`config.mk`:
```
export PLATFORM = asap7
export DESIGN_NAME = spi_line_fetcher
export DESIGN_NICKNAME = d
export VERILOG_FILES = /design/src/rtl/spi_line_fetcher.sv
export SDC_FILE = /design/constraint.sdc
export NUM_CORES = 1
export LEC_CHECK = 0
export BUFFER_PORTS_ARGS = -buffer_cell BUFx2_ASAP7_75t_R
export CAP_MARGIN = 40
export CORE_MARGIN = 1.5
export CORE_UTILIZATION = 30
export CORNER = TC
export DETAILED_ROUTE_END_ITERATION = 8
export PLACE_DENSITY_LB_ADDON = 0.3
export SLEW_MARGIN = 20
export SYNTH_ARGS = -nofsm -noshare
export SYNTH_HDL_FRONTEND = slang
export SYNTH_SLANG_ARGS = --single-unit
```
`constraint.sdc`:
```
# times in ps, capacitances in fF
create_clock -name clk -period 363 [get_ports clk]
set_input_delay 18.15 -clock clk [delete_from_list [all_inputs] [get_ports clk]]
set_output_delay 18.15 -clock clk [all_outputs]
set_load 2 [all_outputs]
```
`src/rtl/spi_line_fetcher.sv`:
```
// rtl/spi_line_fetcher.sv - SPI flash line fetcher into a ping-pong bit buffer
// Quad-output read is built only when SPI_QUAD_EN is defined.
module spi_line_fetcher #(
    parameter int         DATA_BITS = 136,
    parameter int         IDX_W     = $clog2(DATA_BITS),
    parameter logic [7:0] CMD_READ  = 8'h03,
    parameter logic [7:0] CMD_QREAD = 8'h6B,
    parameter int         QDUMMY    = 8
) (
    input  logic             clk,
    input  logic             reset_n,
    input  logic             start,
    input  logic [23:0]      addr,
    input  logic             quad,
    output logic             busy,
    output logic             done,
    input  logic [IDX_W-1:0] rd_index,
    output logic             rd_data,
    output logic             spi_cs,
    output logic             spi_sclk,
    output logic [3:0]       spi_out,
    output logic [3:0]       spi_oe,
    input  logic [3:0]       spi_in
);
`ifdef SPI_QUAD_EN
    localparam bit QUAD_EN = 1'b1;
`else
    localparam bit QUAD_EN = 1'b0;
`endif
    localparam int CNT_W = (IDX_W > 5) ? IDX_W : 5;
    localparam logic [CNT_W-1:0] LAST_SINGLE = CNT_W'(DATA_BITS - 1);
    localparam logic [CNT_W-1:0] LAST_QUAD   = CNT_W'(DATA_BITS / 4 - 1);
    localparam logic [CNT_W-1:0] LAST_DUMMY  = CNT_W'(QDUMMY - 1);

    typedef enum logic [2:0] {S_IDLE, S_CMD, S_ADDR, S_DUMMY, S_DATA} state_t;

    state_t                 state, state_nx;
    logic [CNT_W-1:0]       cnt, cnt_nx;
    logic                   done_nx;
    logic [31:0]            sh;
    logic                   quad_q;
    logic                   quad_eff;
    logic                   front;
    logic                   back;
    logic [3:0]             miso_q;
    logic [IDX_W-1:0]       qbase;
    logic [DATA_BITS-1:0]   bank [2];

    assign quad_eff = QUAD_EN & quad;
    assign back     = ~front;
    assign qbase    = {cnt[IDX_W-3:0], 2'b00};
    assign spi_sclk = ~clk;
    assign rd_data  = (32'(rd_index) < 32'(DATA_BITS)) ? bank[front][rd_index] : 1'b0;

    always_comb begin
        state_nx = state;
        cnt_nx   = cnt + 1'b1;
        done_nx  = 1'b0;
        busy     = (state != S_IDLE);
        spi_cs   = (state != S_IDLE);
        spi_out  = 4'b0000;
        spi_oe   = 4'b0001;
        case (state)
            S_IDLE: begin
                cnt_nx = '0;
                if (start) state_nx = S_CMD;
            end
            S_CMD: begin
                spi_out[0] = sh[31];
                if (cnt == CNT_W'(7)) begin
                    state_nx = S_ADDR;
                    cnt_nx   = '0;
                end
            end
            S_ADDR: begin
                spi_out[0] = sh[31];
                if (cnt == CNT_W'(23)) begin
                    state_nx = (quad_q && QDUMMY > 0) ? S_DUMMY : S_DATA;
                    cnt_nx   = '0;
                end
            end
            S_DUMMY: begin
                if (quad_q) spi_oe = 4'b0000;
                if (cnt == LAST_DUMMY) begin
                    state_nx = S_DATA;
                    cnt_nx   = '0;
                end
            end
            S_DATA: begin
                if (quad_q) spi_oe = 4'b0000;
                if (cnt == (quad_q ? LAST_QUAD : LAST_SINGLE)) begin
                    state_nx = S_IDLE;
                    cnt_nx   = '0;
                    done_nx  = 1'b1;
                end
            end
            default: begin
                state_nx = S_IDLE;
                cnt_nx   = '0;
            end
        endcase
    end

    always_ff @(posedge clk or negedge reset_n) begin
        if (!reset_n) begin
            state  <= S_IDLE;
            cnt    <= '0;
            done   <= 1'b0;
            sh     <= '0;
            quad_q <= 1'b0;
            front  <= 1'b0;
        end else begin
            state <= state_nx;
            cnt   <= cnt_nx;
            done  <= done_nx;
            if (done_nx) front <= ~front;
            if (state == S_IDLE && start) begin
                sh     <= {(quad_eff ? CMD_QREAD : CMD_READ), addr};
                quad_q <= quad_eff;
            end else if (state == S_CMD || state == S_ADDR) begin
                sh <= {sh[30:0], 1'b0};
            end
        end
    end

    // Flash drives on sclk fall; capture on sclk rise, i.e. mid-cycle on clk fall.
    always_ff @(negedge clk or negedge reset_n) begin
        if (!reset_n)
            miso_q <= '0;
        else if (state == S_DATA)
            miso_q <= spi_in;
    end

    always_ff @(posedge clk) begin
        if (state == S_DATA) begin
            if (quad_q) begin
                bank[back][qbase]               <= miso_q[3];
                bank[back][qbase + IDX_W'(1)]   <= miso_q[2];
                bank[back][qbase + IDX_W'(2)]   <= miso_q[1];
                bank[back][qbase + IDX_W'(3)]   <= miso_q[0];
            end else begin
                bank[back][cnt[IDX_W-1:0]] <= miso_q[1];
            end
        end
    end
endmodule

```
* After elaboration in Yosys (flattened, before gate mapping)
Memories as Yosys holds them, arrays and structs flattened.
Cells that the tools add are included.
** Storage, ports and cells
- Bits in registers :: 49
- RAM bits :: 272
- Input port bits :: 40
- Memories kept :: 1
** Cells by class
- Add/sub/neg operators :: 1
- Magnitude comparators :: 4
- Equality and inequality tests :: 12
- Mux-type cells :: 22
- Bitwise logic cells :: 2
- Reduce and logical (&&, ||, !) cells :: 9
** Memory list
- bank :: depth 2, width 136, read ports 1, clocked after Yosys merged registers in 0, write ports 1, line 47 : logic [DATA_BITS-1:0] bank [2];
** Operators by type and width (count)
- $mux 136 :: 1
- $mux 32 :: 2
- $mux 8 :: 3
- $pmux 8 s3 :: 1
- $lt 8x9->1 const B :: 2
- $mux 3 :: 5
- $pmux 3 s5 :: 1
- $ne 2x2->1 const B :: 5
- $add 8x1->8 const B :: 1
- $bmux 1 s8 :: 1
- $demux 1 s8 :: 1
- $eq 8x3->1 const B :: 1
- $eq 8x5->1 const B :: 1
- $eq 8x8->1 const B :: 1
- $ge 8x1->1 const B :: 1
- $lt 8x8->1 const B :: 1
- $mux 1 :: 7
- $eq 3x2->1 const B :: 2
- $reduce_and 5->1 :: 1
- $reduce_or 2->1 :: 2
- $eq 3x1->1 const B :: 1
- $eq 3x3->1 const B :: 1
- $logic_not 3->1 :: 1
- $reduce_bool 3->1 :: 1
- 4 further kinds :: 6

* Depth between registers and ports, before layout
Gate-level depths: netlist (run 1).
- Depth in word-level cells :: 5
- Mapped depth :: 11

==> metrics.yaml, run 1 <==
die:
  die_area_um2: 1018
  die_w_um: 31.91
  core_area_um2: 826.8
  boundaryPins: 53
  placementRows: 106
  start_util_pct: 30.32
  die_y_um: 31.91
pwr:
  pwr_density_cell_nw_per_um2: 6918
  leakagePower_nw: 305.6
  pwr-share-comb_pct: 7.9
  ir_drop_mv: 3.417
  power.total_w: 0.002039
  p_sw_share_pct: 23.79
  p_switching_w: 0.0004851
  power_frac_clock_pct: 44.4
  p_int_w: 0.001553
  p_seq_share_pct: 47.6
critical_path:
  cp_slowest_stage_delay_ps: 61
  cp_top_family: "compound AO/OA/AOI/OAI gates"
  critPathLaunchType: "register"
  path_max_fanout: 29
  cp_cell_sequence: "BUFx6f, INVx2, BUFx6f, BUFx10, AO21x1, AO22x1, AOI211x1, AO221x1, AO221x1, AO21x1, AO33x2, BUFx6f"
  cp_num_cells: 12
  cpMostUsedCell: "BUFx6f"
  crit_buf_inv: 5
  reg2reg_from: "miso_q[1]$_DFFE_NN0P_"
  critPathArrivalTime_ps: 480
  cp-end-kind: "output port"
  cp_slowest_cell: "DFFASRHQNx1"
  crit_path_start: "front$_DFFE_PN0P_"
  worstSetupPathType: "reg -> out"
  reg2reg_depth: 7
  worstPathRequired_ps: 345
timing:
  setup_viol: 272
  finalSetupTns_ps: -9197
  min_period_over_period_pct: 137.1
  slew_headroom_pct: 35.53
  clock-skew-final_ps: 22.91
  period_needed_ps: 497.6
  finalHoldViolations: 0
  worstMarginPinSlew_ps: 206.3
  drv_slew: 0
  rsz0062_at_grt: "yes"
  fmax_mhz: 2009
  finalWorstSetupSlack_ps: -134.6
clock_network:
  cts_tree: "done"
  clkTransAtPathRegs_ps: 18
  cts.htree.levels: 1
  root_buffer: "BUFx8"
  numCtsBuffers: 20
  cts.path.max_buffers: 3
  clk_latency_ps: 106
logic_synthesis:
  syn_avg_cell_area_um2: 0.1230
  synth_cell_types: 36
  synth_seq_cells: 318
  yosysSeqAreaShare_pct: 38.60
  syn_inst: 2038
  yosysWarnings: 1
  synth_area_um2: 250.7
route:
  drtPass1Iterations: 4
  routed-wl-m4_um: 761
  wl_m3_um: 3640
  m2Wirelength_um: 3126
  drt-vias-per-instance: 7.836
  wirelength_um: 7613
  ant_nets: 0
  drt_iter0_drc: 402
  num_vias: 19760
  route.top_layer_used: "M5"
  wire_per_inst_um: 3.020
  route.detailed.drc: 0
layout:
  diodes: 0
  fin_nets: 2281
  area_growth_pct: 17.56
  drive_above_1_share_pct: 36.90
  fin_util_pct: 35.64
flow_run:
  drv_cap: 0
global_route:
  grt_max_degree: 33
  grt_pass1_vias: 17260
  track_usage_pct: 8.701
  grt-ovfl-total: 0
  grt_pass1_wl_um: 10830
placement:
  gp_congestion: 0.5708
  place_hpwl_um: 4624
  port_buffers: 41
min_path:
  hp-class: "in -> async"
outcome:
  violations: "negative setup slack"
  outcome: "complete, but fails checks"
cell usage after synthesis:
cell	number	area, um^2
INVx2	2	0.1166
TIELOx1	1	0.04374
BUFx6f	1	0.1458
TIEHIx1	1	0.04374
OA21x2	267	27.25
XNOR2x2	3	0.4811
OAI21x1	4	0.4666
NAND2x1	119	10.41
AOI211x1	1	0.1750
NOR2x2	1	0.1458
OR4x1	12	1.225
INVx1	124	5.424
DFFHQNx1	272	79.32
AND2x2	94	8.223
OR3x1	39	3.412
OR5x1	7	0.8165
BUFx12f	1	0.2624
OR2x2	23	2.012
AO33x2	1	0.1458
AO21x1	67	5.861
AO32x1	12	1.400
BUFx2	160	11.66
AOI22x1	10	1.458
AOI221x1	1	0.2041
AOI21x1	24	2.799
AND4x1	10	1.021
BUFx4f	2	0.2333
OA211x2	95	11.08
XOR2x2	1	0.1604
AND3x1	295	25.81
DFFASRHQNx1	46	17.44
NOR2x1	301	26.33
BUFx3	14	1.225
OA22x2	1	0.1458
AO221x1	21	3.062
AO22x1	5	0.6561
stage by stage:
stage | std cells | hold WS, ps | setup slack, ps | cell area (um^2)
after floorplan | 2089 | -3.013 | -5.515 | 253.2
after global placement | 2348 | 42.43 | -45.77 | 264.2
after detailed placement | 2348 | 42.43 | -48.96 | 264.2
after CTS | 2525 | 4.116 | -130.7 | 294.0
after global routing | 2521 | 4.278 | -143.8 | 294.7
final | 2521 | 5.400 | -134.6 | 294.7
flip-flops by register name, summed over array words and instances, names as in the netlist:
| register | count |
|---|---|
| miso_q | 1 |
| cnt | 8 |
| done | 1 |
| state | 3 |
| bank | 272 |
| front | 1 |
| sh | 32 |
layout make-up:
| cell class | instances | area (um^2) |
|---|---|---|
| Inverter | 125 | 5.497 |
| Clock inverter | 7 | 0.7436 |
| Timing Repair Buffer | 306 | 38.01 |
| Tie cell | 53 | 2.318 |
| Multi-Input combinational cell | 1414 | 135.1 |
| Sequential cell | 318 | 96.75 |
| Clock buffer | 32 | 8.500 |
| Tap cell | 266 | 7.757 |
| Fill cell | 3866 | 532.2 |
placed cells by master, fill, tap and decap left out, types with 2 or more instances in the layout:
| cell type | instances |
|---|---|
| BUFx8 | 3 |
| AND2x4 | 5 |
| BUFx24 | 3 |
| BUFx16f | 18 |
| BUFx6f | 43 |
| AND4x1 | 10 |
| OR5x1 | 7 |
| OAI21x1 | 4 |
| NAND2x1 | 119 |
| AO221x1 | 21 |
| AOI21x1 | 24 |
| AO21x1 | 67 |
| INVx1 | 125 |
| NOR2x1 | 300 |
| XNOR2x2 | 3 |
| AO32x1 | 12 |
| BUFx3 | 74 |
| OR4x1 | 12 |
| BUFx10 | 2 |
| NOR2x2 | 2 |
| OR2x2 | 23 |
| DFFASRHQNx1 | 46 |
| INVx3 | 3 |
| BUFx12f | 59 |
| TIEHIx1 | 47 |
| OA21x2 | 267 |
| OR3x1 | 39 |
| INVx2 | 3 |
| OA211x2 | 95 |
| TIELOx1 | 6 |
| AND2x2 | 89 |
| DFFHQNx1 | 272 |
| AO22x1 | 5 |
| BUFx4f | 8 |
| BUFx2 | 128 |
| AND3x1 | 295 |
| AOI22x1 | 10 |
cells by family (layout without fill, tap and decap cells):
kind of cell,after synthesis,in the layout,synth area share [%]
AND/OR/NAND/NOR,901,901,31.68
AO/OA/AOI/OAI,509,509,21.82
flip-flops,318,318,38.60
buffers and inverters,304,470,7.608
XOR/XNOR,4,4,0.2559
other,2,53,0.03490
worst reg2reg max path: stages (launching register included):
cell and delay (ps):
DFFASRHQNx1 59, BUFx6f 30, BUFx6f 23, BUFx12f 18, BUFx12f 27, BUFx12f 18, AND3x1 18, NOR2x1 10
per-layer routing:
layer / up-vias / global-route usage [%]
M7: - / 0
M6: 0 / 0
M5: 0 / 0.7073
M4: 81 / 1.956
M3: 1224 / 17.59
M2: 11190 / 21.87
M1: 7264 / -
final timing paths:
check / endpoint / slack [ps]
worst max-delay path: rd_data / -135
worst min-delay path: sh[2]$_DFFE_PN0P_ / 5
worst max register to register: bank[0][123]$_DFFE_PP_ / -50
worst min register to register: bank[0][129]$_DFFE_PP_ / 52
max in group asynchronous: miso_q[1]$_DFFE_NN0P_ / 227
min in group clk: sh[11]$_DFFE_PN0P_ / 8
power groups by stage:
stage,sequential (W),combinational [W],clock [W]
after global routing,0.000969,0.000166,0.000941
after global placement,0.00100,0.000100,0.00000753
final,0.000971,0.000161,0.000906
after detailed placement,0.00100,0.000100,0.00000753
after floorplan,0.00100,0.0000672,0.00000395
after CTS,0.000973,0.000160,0.000910
what timing repair did:
action	4_1_cts	5_1_grt
pin swaps	206	75
hold endpoints to repair	69	0
hold buffers	87	0
gates resized for setup	164	40
gates cloned	34	2
setup buffers	20	8
endpoints found under the setup margin	271	273
(Power assumes the default switching activity.)
==> run 2: changes to the inputs <==
--- a/config.mk
+++ b/config.mk
@@ -8,7 +8,7 @@
 export BUFFER_PORTS_ARGS = -buffer_cell BUFx2_ASAP7_75t_R
 export CAP_MARGIN = 40
 export CORE_MARGIN = 1.5
-export CORE_UTILIZATION = 30
+export CORE_UTILIZATION = 57
 export CORNER = TC
 export DETAILED_ROUTE_END_ITERATION = 8
 export PLACE_DENSITY_LB_ADDON = 0.3
==> metrics.yaml, run 2 (synthesis gave the netlist of run 1 again) <==
outcome:
  outcome: "complete, but fails checks"
  violations: "negative setup slack"
critical_path:
  cp-end-kind: "output port"
  reg2reg_to: "bank[0][124]$_DFFE_PP_"
  cp-endpoint: "rd_data"
  reg2reg_setup_slack_ps: -50
  reg2reg_from: "miso_q[1]$_DFFE_NN0P_"
  critPathLaunchType: "register"
  worstPathRequired_ps: 345
  reg2reg_depth: 7
  path_max_fanout: 37
  crit_path_start: "front$_DFFE_PN0P_"
  critPathArrivalTime_ps: 492
  worstSetupPathType: "reg -> out"
timing:
  worstMarginPinSlew_ps: 210.9
  rsz0062_at_grt: "yes"
  slew_headroom_pct: 34.10
  finalHoldViolations: 0
  period_needed_ps: 510.4
  clock-skew-final_ps: 21.63
  drv_slew: 0
  min_period_over_period_pct: 140.6
  setup_viol: 273
  fmax_mhz: 1959
  finalWorstSetupSlack_ps: -147.4
global_route:
  grt-ovfl-total: 0
  track_usage_pct: 13.89
  grt_pass1_wl_um: 10220
  grt_max_degree: 46
  grt_pass1_vias: 17830
placement:
  placed_cell_area_um2: 257.3
  port_buffers: 41
  place_hpwl_um: 3937
  gp_congestion: 0.6150
route:
  ant_nets: 0
  wirelength_um: 6890
  drt_iter0_drc: 492
  route.detailed.drc: 0
  drtPass1Iterations: 4
  drt-vias-per-instance: 8.261
  wire_per_inst_um: 2.824
  num_vias: 20160
layout:
  area_growth_pct: 16.45
  ff_latch_area_um2: 96.75
  fin_nets: 2302
  drive_above_1_share_pct: 37.75
  multi_input_area_um2: 134.9
  fin_util_pct: 67.01
  largest_reg_flops: 272
  fillers: 2057
  diodes: 0
  fin_area_um2: 291.9
  reg.largest.list: "bank: 272 flops, sh: 32 flops, cnt: 8 flops"
  largest-register: "bank"
  mostFrequentLayoutCells: "NOR2x1, AND3x1, DFFHQNx1"
  final_common_cell: "NOR2x1"
pwr:
  pwr-share-comb_pct: 8.4
  power.total_w: 0.002011
  p_seq_share_pct: 48.4
  pwr_density_cell_nw_per_um2: 6890
  p_switching_w: 0.0004666
  ir_drop_mv: 3.687
  p_sw_share_pct: 23.20
  power_frac_clock_pct: 43.2
  p_int_w: 0.001544
  leakagePower_nw: 301.0
clock_network:
  cts.path.max_buffers: 3
  cts.htree.levels: 2
  numCtsBuffers: 40
  clk_latency_ps: 118
  cts_tree: "done"
  clkTransAtPathRegs_ps: 16
  root_buffer: "BUFx4"
die:
  start_util_pct: 57.54
  boundaryPins: 53
  die_y_um: 23.97
  placementRows: 77
  die_area_um2: 574.6
  core_area_um2: 435.6
  die_w_um: 23.97
min_path:
  hp-class: "in -> reg"
flow_run:
  drv_cap: 0
[run 2: changes by cell type in the layout (fill, tap and decap cells not counted), sizes merged]
cell     before  now
BUF         338  372
INV         131  129
CKINVDC       1    0
[run 2: how the worst min path moves through the flow]
stage | startpoint | end | cells past startpoint
3_5_place_dp | clk | spi_sclk | 2
3_3_place_gp | clk | spi_sclk | 2
6_report | addr[16] | sh[16]$_DFFE_PN0P_ | 6
4_1_cts | start | sh[0]$_DFFE_PN0P_ | 5
5_1_grt | addr[16] | sh[16]$_DFFE_PN0P_ | 6
2_1_floorplan | reset_n | cnt[0]$_DFF_PN0_ | 0
[run 2: cell type report]
type	count	share of cell area, %
sequential	318	33.15
tie	53	0.7942
multi-input combinational	1414	46.20
inverter	125	1.888
clock buffer	65	3.227
tap	154	1.538
timing repair buffer	307	13.12
clock inverter	4	0.07992
[run 2: power by group through the flow]
stage | clock (W) | sequential, W | combinational, W
after floorplan | 0.00000395 | 0.00100 | 0.0000672
after global placement | 0.00000753 | 0.00100 | 0.0000941
after detailed placement | 0.00000753 | 0.00100 | 0.0000944
after CTS | 0.000860 | 0.000975 | 0.000164
after global routing | 0.000899 | 0.000973 | 0.000173
final | 0.000868 | 0.000974 | 0.000169
[run 2: timing repair]
action                                  4_1_cts  5_1_grt
setup buffers                                34       11
cloned                                       42        0
endpoints found under the hold margin        73        0
hold buffers                                101        0
resized for setup                           163       42
pin swaps                                   208       46
endpoints found under the setup margin      266      273
[run 2: worst max-delay path, cell delays in order, from the launching register on]
cell	delay, ps
DFFASRHQNx1	75
BUFx6f	33
BUFx10	31
OR2x2	30
OA211x2	36
AO21x1	22
OR3x1	32
OAI21x1	13
AO221x1	32
AO21x1	19
AO33x2	33
BUFx6f	19
[run 2: metrics by stage]
stage	instances	hold slack [ps]	setup slack, ps	setup TNS, ps
after floorplan	2089	-3.013	-5.515	-5.515
after global placement	2201	42.43	-42.80	-2731
after detailed placement	2201	42.43	-44.19	-2883
after CTS	2445	0.5038	-143.1	-9728
after global routing	2440	0.8210	-159.0	-11221
final	2440	7.381	-147.4	-9371
[run 2: per-layer routing]
layer  track usage (%)  vias up  routed length, um
M1                   -     7316                  -
M2               33.07    10810               2351
M3               27.52     1864               3247
M4               4.785      168               1105
M5               2.490        2                181
M6                   0        0                  3
M7                   0        -                  0
